===== src/rtl/fob_key_rotator.sv =====
// Rotating 24-bit one-time key for the fob: a Galois LFSR is scrambled for ROUNDS cycles
// on every rising edge of the 5 s clock, with an epoch count and a 2 ms lifetime countdown.
module fob_key_rotator #(
  parameter int unsigned KEYCHANGE_PERIOD = 5,
  parameter int unsigned ROUNDS           = 8
) (
  input  logic        sys_clk,
  input  logic        rst,
  input  logic        clk_500Hz,
  input  logic        clk_5s,
  input  logic        seed_load,
  input  logic [31:0] seed,
  output logic [23:0] key,
  output logic        key_valid,
  output logic        key_new,
  output logic        busy,
  output logic [15:0] epoch,
  output logic [11:0] time_left
);

  localparam logic [11:0] TL_RELOAD = 12'(KEYCHANGE_PERIOD * 500);
  localparam logic [7:0]  ROUNDS_L  = 8'(ROUNDS);
  localparam logic [31:0] LFSR_POLY = 32'h8020_0003;

  // x^32 + x^22 + x^2 + x + 1, Galois form, shifting right
  function automatic logic [31:0] lfsr_step(input logic [31:0] s);
    return {1'b0, s[31:1]} ^ (s[0] ? LFSR_POLY : 32'h0000_0000);
  endfunction

  typedef enum logic [1:0] {
    ST_UNSEEDED = 2'd0,
    ST_IDLE     = 2'd1,
    ST_SCRAMBLE = 2'd2
  } state_t;

  state_t      r_state;
  state_t      w_next;
  logic [31:0] r_lfsr;
  logic [7:0]  r_rcnt;
  logic [23:0] r_key;
  logic        r_key_valid;
  logic        r_key_new;
  logic        r_busy;
  logic [15:0] r_epoch;
  logic [11:0] r_time_left;
  logic        r_p5;
  logic        r_p500;

  logic        w_rise5;
  logic        w_rise500;
  logic        w_last_step;
  logic [31:0] w_lfsr_next;

  assign w_rise5     = clk_5s & ~r_p5;
  assign w_rise500   = clk_500Hz & ~r_p500;
  assign w_last_step = (r_state == ST_SCRAMBLE) && (r_rcnt == 8'd1);
  assign w_lfsr_next = lfsr_step(r_lfsr);

  // State register.
  always_ff @(posedge sys_clk or posedge rst) begin
    if (rst) begin
      r_state <= ST_UNSEEDED;
    end else begin
      r_state <= w_next;
    end
  end

  // Next-state logic; a seed load overrides everything, including a pending rise5.
  always_comb begin
    w_next = r_state;
    if (seed_load) begin
      w_next = ST_SCRAMBLE;
    end else begin
      case (r_state)
        ST_UNSEEDED: w_next = ST_UNSEEDED;
        ST_IDLE:     w_next = w_rise5 ? ST_SCRAMBLE : ST_IDLE;
        ST_SCRAMBLE: w_next = (r_rcnt == 8'd1) ? ST_IDLE : ST_SCRAMBLE;
        default:     w_next = ST_UNSEEDED;
      endcase
    end
  end

  // Edge detectors, LFSR/round counter, key, epoch and busy.
  always_ff @(posedge sys_clk or posedge rst) begin
    if (rst) begin
      r_p5        <= 1'b0;
      r_p500      <= 1'b0;
      r_lfsr      <= 32'h0000_0001;
      r_rcnt      <= 8'd0;
      r_key       <= 24'd0;
      r_key_valid <= 1'b0;
      r_key_new   <= 1'b0;
      r_busy      <= 1'b0;
      r_epoch     <= 16'd0;
    end else begin
      r_p5      <= clk_5s;
      r_p500    <= clk_500Hz;
      r_key_new <= 1'b0;
      r_busy    <= (w_next == ST_SCRAMBLE);
      if (seed_load) begin
        r_lfsr      <= (seed == 32'd0) ? 32'h0000_0001 : seed;
        r_rcnt      <= ROUNDS_L;
        r_key       <= 24'd0;
        r_key_valid <= 1'b0;
        r_epoch     <= 16'd0;
      end else if (r_state == ST_SCRAMBLE) begin
        r_lfsr <= w_lfsr_next;
        r_rcnt <= r_rcnt - 8'd1;
        if (r_rcnt == 8'd1) begin
          r_key       <= w_lfsr_next[31:8];
          r_key_valid <= 1'b1;
          r_key_new   <= 1'b1;
          r_epoch     <= r_epoch + 16'd1;
        end else begin
          r_key_valid <= r_key_valid;
        end
      end else if ((r_state == ST_IDLE) && w_rise5) begin
        r_rcnt <= ROUNDS_L;
      end else begin
        r_rcnt <= r_rcnt;
      end
    end
  end

  // Lifetime countdown: seed clear beats reload, reload beats a 2 ms tick.
  always_ff @(posedge sys_clk or posedge rst) begin
    if (rst) begin
      r_time_left <= 12'd0;
    end else if (seed_load) begin
      r_time_left <= 12'd0;
    end else if (w_last_step) begin
      r_time_left <= TL_RELOAD;
    end else if (w_rise500 && (r_time_left != 12'd0)) begin
      r_time_left <= r_time_left - 12'd1;
    end else begin
      r_time_left <= r_time_left;
    end
  end

  assign key       = r_key;
  assign key_valid = r_key_valid;
  assign key_new   = r_key_new;
  assign busy      = r_busy;
  assign epoch     = r_epoch;
  assign time_left = r_time_left;

endmodule


===== config.mk =====
export PLATFORM = asap7
export DESIGN_NAME = fob_key_rotator
export DESIGN_NICKNAME = d
export VERILOG_FILES = /design/src/rtl/fob_key_rotator.sv
export SDC_FILE = /design/constraint.sdc
export NUM_CORES = 1
export LEC_CHECK = 0
export BUFFER_PORTS_ARGS = -buffer_cell BUFx4_ASAP7_75t_R
export CELL_PAD_IN_SITES_DETAIL_PLACEMENT = 1
export CELL_PAD_IN_SITES_GLOBAL_PLACEMENT = 2
export CORE_MARGIN = 1
export CORE_UTILIZATION = 39
export CORNER = WC
export CTS_CLUSTER_DIAMETER = 30
export DETAILED_ROUTE_END_ITERATION = 12
export PLACE_DENSITY_LB_ADDON = 0.3
export SYNTH_ARGS = -nofsm -noshare
export SYNTH_HDL_FRONTEND = slang
export SYNTH_SLANG_ARGS = --single-unit

===== constraint.sdc =====
# times in ps, capacitances in fF
create_clock -name sys_clk -period 905 [get_ports sys_clk]
set_clock_uncertainty 10 [all_clocks]
set_input_delay 181 -clock sys_clk [delete_from_list [all_inputs] [get_ports sys_clk]]
set_output_delay 181 -clock sys_clk [all_outputs]
set_load 2 [all_outputs]

==> results of run 1 <==
==> synth_stat cells (all sizes together) <==
cell type / n
AND2: 12
AND3: 16
AND4: 7
AND5: 3
AO21: 46
AO31: 1
AOI21: 8
AOI211: 1
BUF: 32
DFFASRHQN: 98
INV: 94
NAND2: 44
NAND3: 2
NOR2: 10
NOR3: 6
OA21: 10
OA211: 34
OAI21: 6
OAI22: 25
OR2: 4
OR3: 12
OR4: 9
OR5: 8
TIEHI: 1
XNOR2: 18
XOR2: 1
==> worst reg2reg max path, stage by stage, from the launching register on <==
cell and delay (ps):
DFFASRHQNx1 121, AND4x1 68, AND5x1 64, BUFx2 77
OR2x2 138, BUFx2 107, OAI22x1 32
==> state kept, by name, summed over array words and instances (netlist names) <==
signal and cells:
r_p500 1, time_left 12, key_valid 1, r_rcnt 8, busy 1, r_state 1, key_new 1, r_p5 1
epoch 16, r_lfsr 32, key 24
==> per-stage QoR <==
stage	hold WS [ps]	setup slack (ps)	std cells	power [mW]	utilization (%)
2_1_floorplan	69.5	117	605	0.222	-
3_3_place_gp	73.1	292	770	0.242	47.9
3_5_place_dp	74.0	280	770	0.244	47.9
4_1_cts	73.3	275	785	0.299	48.7
5_1_grt	75.3	252	785	0.310	48.7
6_report	72.8	277	785	0.297	48.7
==> area by class of cell <==
cell class              instances  area (um^2)  share of cell area, %
inverters                      94         4.18                   4.62
well taps                     100         2.92                   3.22
clock inverters                 4        0.306                  0.338
tie cells                      98         4.29                   4.73
multi-input cells             283         30.6                   33.8
clock buffers                  11         1.30                   1.43
flip-flops and latches         98         37.1                   41.0
repair buffers                 97         9.78                   10.8
==> power by group through the flow <==
stage	Clock (mW)	Combinational, mW	Sequential (mW)
4_1_cts	0.0564	0.123	0.119
6_report	0.0552	0.123	0.119
3_5_place_dp	0	0.123	0.121
5_1_grt	0.0589	0.130	0.121
2_1_floorplan	0	0.106	0.116
3_3_place_gp	0	0.121	0.121
==> worst paths after layout <==
path                       startpoint         to  slack, ps  cells after the start
max                         r_rcnt[4]     key[2]        277                      6
min reg2reg                   key[13]    key[13]         73                      1
max reg2reg                 r_rcnt[4]     key[2]        277                      6
min in group asynchronous         rst     key[0]        128                      2
min                           key[13]    key[13]         73                      1
max in group asynchronous         rst  epoch[11]        562                      3
==> cell families after synthesis <==
kind of cell | after synthesis | synth area share, %
AOI/OAI and AO/OA | 131 | 19.7
xor gates and xnor gates | 19 | 4.08
buffers and inverters | 126 | 9.21
DFF | 98 | 49.7
other | 1 | 0.0585
and+or+nand+nor | 133 | 17.3
==> routing by layer <==
metal | track usage (%) | share of wire [%] | vias to the layer above
M1 | - | - | 1940
M4 | 1.76 | 6.4 | 70
M6 | 0 | 0 | 0
M2 | 18.6 | 40 | 2995
M5 | 3.12 | 4.8 | 2
M7 | 0 | 0 | -
M3 | 15.9 | 49 | 215
==> impl_metrics.csv, run 1 <==
group,metric,value,unit
setup_path,end_kind,"flip-flop",
setup_path,critPathBufInv,2,
routing,vias_per_cell,6.65,
setup_path,crit_fanout,20,
die,io_pins,92,
clock_network,path_clk_slew,43,ps
logic_synthesis,synthCells,508,
routing,detail_route.iter0.violations,85,
finish,num-fill-cells,1255,
logic_synthesis,ys_ff_latch,98,
logic_synthesis,ys_warn_count,1,
finish,diodes,0,
routing,drtAntennaViolNets,0,
pwr,intPower,0.180,mW
clock_network,h-tree-depth,3,
routing,drt_pre_antenna_iters,4,
logic_synthesis,yosys.area.top_type,"DFFASRHQNx1",
place,gp_congestion,0.539,
logic_synthesis,syn_area,74.7,um^2
pwr,pwr-share-comb,41.3,%
setup_path,crit_chain,"AND4x1 > AND5x1 > BUFx2 > OR2x2 > BUFx2 > OAI22x1",
sta,hold_viol,0,
clock_network,cts_made_buffers,9,
sta,timing.final.max_slew_violations,0,
finish,mostFrequentLayoutCell,"BUFx4",
setup_path,crit_top_cell,"BUFx2",
place,dp_hpwl,1180,um
clock_network,cts_sinks,98,
place,portBuffers,91,
finish,areaGrowthSynthToFinish,21.2,%
finish,final_cell_mix,"BUFx4, DFFASRHQNx1, TIEHIx1",
pwr,switching_power,0.116,mW
sta,timing.fmax,1590,MHz
die,start_util,40.2,%
clock_network,clk_latency,96,ps
routing,vias,5222,
sta,worstMarginPinSlew,210,ps
sta,fin_setup_tns,0,ps
routing,post-route-drc-count,0,
setup_path,start_kind,"flip-flop",
clock_network,cts_tree,"done",
clock_network,cts-root-buf,"BUFx4",
routing,dr_wl_m4,104,um
setup_path,cp_top_family,"simple AND/OR/NAND/NOR gates",
sta,setup_viol,0,
pwr,peakVddDrop,0.000935,V
global_route,grt-ovfl-total,0,
logic_synthesis,avgSynthCellArea,0.147,um^2
finish,drive_above_1_share,28.6,%
global_route,grt_max_degree,59,
setup_path,slowest_delay,137,ps
setup_path,critPathKind,"flip-flop to flip-flop",
pwr,p_seq_share,40.1,%
logic_synthesis,synth_seq_area_share,49.7,%
min_path,worst_hold_path_type,"flip-flop to flip-flop",
die,core,186,um^2
routing,wire_per_inst,2.06,um
die,die_y,15.8,um
setup_path,cp.required,981,ps
clock_network,clk_path_buf_depth,2,
global_route,grt_usage,8.03,%
sta,post-route-min-period,628,ps
finish,postLayoutCellArea,90.6,um^2
pwr,clkPwrFrac,18.6,%
place,dpl_cell_area,89.0,um^2
logic_synthesis,synth_cell_type_count,30,
logic_synthesis,synth_top_area_share,49.7,%
setup_path,critPathSlowestCell,"OR2x2",
pwr,leakage,999,nW
die,die-width,15.8,um
sta,slew_headroom,34.5,%
setup_path,cp.arrival,704,ps
global_route,grt_pass1_vias,5127,
die,dieArea,251,um^2
clock_network,cts_hold_buf,0,
pwr,p_sw_share,39.2,%
pwr,powerDensity,3280,mW/mm^2
routing,wl_m2,640,um
logic_synthesis,synthTopCellsByArea,"DFFASRHQNx1, INVx1, AO21x1",
clock_network,cts_resized,0,
routing,dr_wl_m3,793,um
job,drv_cap,0,
sta,rsz0062_at_grt,"no",
sta,fin_crit_sh,69.4,%
finish,nNetsFinal,718,
global_route,grt_first_pass_wirelength,2570,um
status,status,"completed",
clock_network,postCtsSetupRepairBufs,0,
die,rows,50,
routing,wl,1620,um
(Power assumes the default switching activity.)
==> run 2, diff against run 1 <==
clock period = 625 ps   (was 905 ps; I/O delays follow)
==> run 2 against run 1 <==
Via count is 0.63% higher. Sequential cell count is the same. Power increased by 43%. Combinational power up 45%. First-iteration DRC count rose by 41%. Sequential share of layout area barely moved. Design area hardly changed. Global-route usage about the same. Critical path depth is the same. Largest cell class unchanged. Critical endpoint is now epoch[4]. Clock-buffer cell count shrank 1. Fmax up 20%.
==> impl_metrics.csv, run 2 (synthesized netlist as in run 1, its figures left out) <==
group,metric,value,unit
die,dieArea,251,um^2
routing,drtAntennaViolNets,0,
sta,fin_crit_sh,83.7,%
routing,drt_pre_antenna_iters,3,
sta,fin_ws,102,ps
die,io_pins,92,
global_route,grt-ovfl-total,0,
die,rows,50,
clock_network,h-tree-depth,3,
finish,num-fill-cells,1220,
min_path,worst_hold_path_type,"input pin to flip-flop",
place,place_inst,771,
clock_network,cts_resized,0,
clock_network,clk_path_buf_depth,2,
sta,fin_setup_tns,0,ps
sta,worstMarginPinSlew,266,ps
pwr,intPower,0.256,mW
clock_network,cts_sinks,98,
die,core,186,um^2
clock_network,cts-root-buf,"BUFx4",
die,die-width,15.8,um
routing,post-route-drc-count,0,
place,place_ws,113,ps
sta,slew_headroom,17.0,%
clock_network,postCtsSetupRepairBufs,0,
routing,wire_per_inst,2.05,um
global_route,grt_pass1_vias,5133,
finish,seq_area,37.1,um^2
finish,drive_above_1_share,28.7,%
setup_path,cp.required,683,ps
sta,post-route-min-period,523,ps
finish,multi_input_area,30.6,um^2
finish,nNetsFinal,719,
setup_path,critPathKind,"flip-flop to flip-flop",
routing,vias_per_cell,6.69,
place,gp_congestion,0.542,
status,status,"completed",
finish,postLayoutCellArea,90.6,um^2
place,dpl_cell_area,89.2,um^2
pwr,switching_power,0.168,mW
finish,diodes,0,
setup_path,cp.arrival,581,ps
finish,largest_reg_flops,32,
sta,setup_viol,0,
routing,vias,5255,
sta,timing.fmax,1910,MHz
finish,mostFrequentLayoutCell,"BUFx4",
sta,hold_viol,0,
global_route,grt_first_pass_wirelength,2580,um
place,portBuffers,91,
setup_path,end_kind,"flip-flop",
pwr,clkPwrFrac,17.7,%
clock_network,cts_tree,"done",
global_route,grt_max_degree,66,
die,start_util,40.2,%
job,drv_cap,0,
routing,wl,1610,um
routing,detail_route.iter0.violations,120,
clock_network,path_clk_slew,42,ps
sta,timing.final.max_slew_violations,0,
sta,timing.hold.ws,26.6,ps
setup_path,crit_fanout,17,
clock_network,clk_latency,96,ps
finish,areaGrowthSynthToFinish,21.3,%
finish,stdcell_count,786,
setup_path,start_kind,"flip-flop",
global_route,grt_usage,8.01,%
pwr,p_seq_share,40.4,%
die,die_y,15.8,um
finish,final_cell_mix,"BUFx4, DFFASRHQNx1, TIEHIx1",
pwr,p_sw_share,39.5,%
clock_network,cts_hold_buf,0,
pwr,powerDensity,4690,mW/mm^2
finish,largest-register,"r_lfsr",
pwr,pwr-share-comb,41.8,%
place,dp_hpwl,1150,um
pwr,leakage,999,nW
clock_network,cts_made_buffers,9,
pwr,peakVddDrop,0.00128,V
sta,rsz0062_at_grt,"no",
-- run 2: path summary, 6_finish.rpt --
| kind | from | to | slack, ps | cells past startpoint |
|---|---|---|---|---|
| max in group asynchronous | rst | key[14] | 382 | 3 |
| max reg2reg | r_rcnt[1] | epoch[4] | 102 | 6 |
| max | r_rcnt[1] | epoch[4] | 102 | 6 |
| min | clk_500Hz | r_p500 | 27 | 1 |
| min in group asynchronous | rst | r_p500 | 68 | 2 |
| min reg2reg | r_lfsr[21] | key[12] | 73 | 1 |
-- run 2: area by class of cell --
class / instances / share of cell area (%)
clock inverter: 5 / 0.402
tap: 100 / 3.22
sequential: 98 / 41.0
clock buffer: 10 / 1.21
tie: 98 / 4.73
timing repair buffer: 98 / 11.0
multi-input combinational: 283 / 33.8
inverter: 94 / 4.62
-- run 2: through the flow --
step,utilization (%),power [mW]
finish,48.7,0.425
global route,48.7,0.443
CTS,48.7,0.427
detailed placement,48.0,0.353
global placement,48.0,0.350
floorplan,-,0.321
-- run 2: worst max-delay path: stages, from the launching register on --
cell and delay (ps):
DFFASRHQNx1 133, AND3x1 55, AND5x1 76, BUFx2 79, AND3x1 67, XNOR2x2 42
AND2x2 28
-- run 2: power groups by stage --
stage	combinational (mW)	clock, mW	sequential, mW
after global routing	0.188	0.0807	0.174
after global placement	0.176	0	0.174
after detailed placement	0.178	0	0.175
after floorplan	0.154	0	0.167
after CTS	0.179	0.0768	0.172
final	0.178	0.0752	0.172
-- run 2: per-layer routing --
metal  vias to the layer above  wire length [um]  global-route usage (%)
M5                           0                91                    3.40
M3                         240               774                    15.7
M4                          67               100                    1.75
M6                           0                 0                       0
M7                           -                 0                       0
M2                        3006               646                    18.5
M1                        1942                 -                       -
==> run 3, diff against run 2 <==
CORE_UTILIZATION = 35   (was 39)
clock period = 470 ps   (was 625 ps; I/O delays follow)
==> run 3 against run 2 <==
Cell count is 4.5% higher. Clock-buffer cell count stayed put. Fmax is 20% higher. Wire length is 4.4% higher. Combinational power is 44% higher. Critical path depth is 1 lower. Via count is 1.1% higher. Global-route usage is 0.50 points lower. Largest cell class unchanged.
==> impl_metrics.csv, run 3 (synthesized netlist as in run 1, its figures left out) <==
group,metric,value,unit
sta,setup_viol,0,
die,core,209,um^2
setup_path,cp.required,531,ps
clock_network,h-tree-depth,3,
routing,drtAntennaViolNets,0,
pwr,clkPwrFrac,18.9,%
clock_network,cts_sinks,98,
place,gp_congestion,0.535,
clock_network,postCtsSetupRepairBufs,0,
global_route,grt_first_pass_wirelength,2670,um
die,die-width,16.6,um
die,die_y,16.6,um
setup_path,crit_top_cell,"OR3x1",
sta,timing.final.max_slew_violations,0,
finish,drive_above_1_share,31.6,%
pwr,p_seq_share,37.4,%
pwr,powerDensity,6260,mW/mm^2
finish,largest_reg_flops,32,
setup_path,crit_chain,"OR3x1 > OR3x1 > OR5x1 > XNOR2x2 > AND2x2",
job,drv_cap,0,
pwr,switching_power,0.234,mW
sta,hold_viol,0,
setup_path,critPathSlowestCell,"DFFASRHQNx1",
global_route,grt_pass1_vias,5253,
finish,mostFrequentLayoutCell,"BUFx4",
die,rows,53,
setup_path,critPathKind,"flip-flop to flip-flop",
finish,final_cell_mix,"BUFx4, DFFASRHQNx1, TIEHIx1",
sta,post-route-min-period,437,ps
min_path,worst_hold_path_type,"input pin to flip-flop",
pwr,leakage,1060,nW
routing,drt_pre_antenna_iters,4,
place,dp_hpwl,1260,um
sta,timing.fmax,2290,MHz
place,place_inst,803,
finish,diodes,0,
sta,worstMarginPinSlew,195,ps
clock_network,clk_path_buf_depth,2,
die,io_pins,92,
sta,slew_headroom,39.1,%
pwr,p_sw_share,39.8,%
routing,wire_per_inst,2.05,um
setup_path,end_kind,"flip-flop",
setup_path,slowest_delay,115,ps
setup_path,cp_top_family,"simple AND/OR/NAND/NOR gates",
finish,areaGrowthSynthToFinish,25.6,%
clock_network,clk_latency,99,ps
setup_path,cp.arrival,499,ps
routing,detail_route.iter0.violations,125,
routing,vias,5313,
routing,wl,1680,um
setup_path,start_kind,"flip-flop",
pwr,p_total,0.587,mW
sta,fin_crit_sh,93.1,%
status,status,"completed",
sta,rsz0062_at_grt,"no",
die,dieArea,276,um^2
setup_path,crit_fanout,4,
pwr,pwr-share-comb,43.7,%
clock_network,cts-root-buf,"BUFx4",
finish,largest-register,"r_lfsr",
place,portBuffers,91,
global_route,grt_usage,7.51,%
clock_network,path_clk_slew,46,ps
routing,vias_per_cell,6.47,
routing,post-route-drc-count,0,
setup_path,critPathBufInv,0,
clock_network,cts_made_buffers,9,
pwr,intPower,0.352,mW
clock_network,cts_tree,"done",
sta,fin_setup_tns,0,ps
die,start_util,35.8,%
global_route,grt-ovfl-total,0,
finish,nNetsFinal,747,
pwr,peakVddDrop,0.00190,V
finish,stdcell_count,821,
global_route,grt_max_degree,47,
[run 3: cell types whose count changed in the layout (fill, tap and decap cells not counted), moves of 2 or more]
| cell | before | now |
|---|---|---|
| CKINVDCx5p33 | 0 | 2 |
| BUFx2 | 4 | 25 |
| INVx3 | 5 | 2 |
| BUFx6f | 2 | 6 |
| BUFx3 | 0 | 2 |
[run 3: layout make-up]
type / count / area (um^2)
inverter: 94 / 4.18
fill: 1313 / 115
tie: 98 / 4.29
multi-input combinational: 283 / 30.6
sequential: 98 / 37.1
timing repair buffer: 126 / 12.4
tap: 106 / 3.09
clock inverter: 6 / 0.977
clock buffer: 10 / 1.12
[run 3: timing repair]
item,in CTS,in global routing
hold endpoints to repair,2,0
resized for setup,0,0
hold buffers,2,0
[run 3: worst register-to-register path: stages, from the launching register on]
cell	delay, ps
DFFASRHQNx1	115
OR3x1	69
OR3x1	60
OR5x1	81
XNOR2x2	48
AND2x2	28
[run 3: path summary, 6_finish.rpt]
path                            from            to  slack, ps  cells after the start
setup reg to reg            epoch[2]     epoch[14]         33                      5
hold / removal             clk_500Hz        r_p500         18                      2
setup / recovery            epoch[2]     epoch[14]         33                      5
min in group asynchronous        rst  time_left[4]         21                      2
hold reg to reg               key[7]        key[7]         72                      1
max in group asynchronous        rst     r_lfsr[7]        277                      3
[run 3: stage by stage]
step / hold WS (ps) / instance area (um^2) / util [%] / setup slack [ps]
after floorplan: 65.1 / 79.0 / - / 20.5
after global placement: 72.1 / 91.6 / 43.9 / 31.9
after detailed placement: 73.5 / 91.6 / 43.9 / 33.2
after CTS: 12.9 / 93.8 / 45.0 / 29.2
after global routing: 9.92 / 93.8 / 45.0 / 19.6
final: 18.1 / 93.8 / 45.0 / 32.6
[run 3: per-layer routing]
layer	vias up	track usage, %	wire (um)
M1	1999	-	-
M2	2981	16.2	639
M3	254	15.7	864
M4	79	1.83	96
M5	0	2.90	83
M6	0	0	0
M7	-	0	0
[run 3: power by group through the flow]
| stage | clock network (mW) | registers, mW | logic, mW |
|---|---|---|---|
| floorplan | 0 | 0.222 | 0.204 |
| global placement | 0 | 0.224 | 0.255 |
| detailed placement | 0 | 0.225 | 0.257 |
| CTS | 0.113 | 0.220 | 0.258 |
| global route | 0.119 | 0.223 | 0.270 |
| finish | 0.111 | 0.220 | 0.256 |
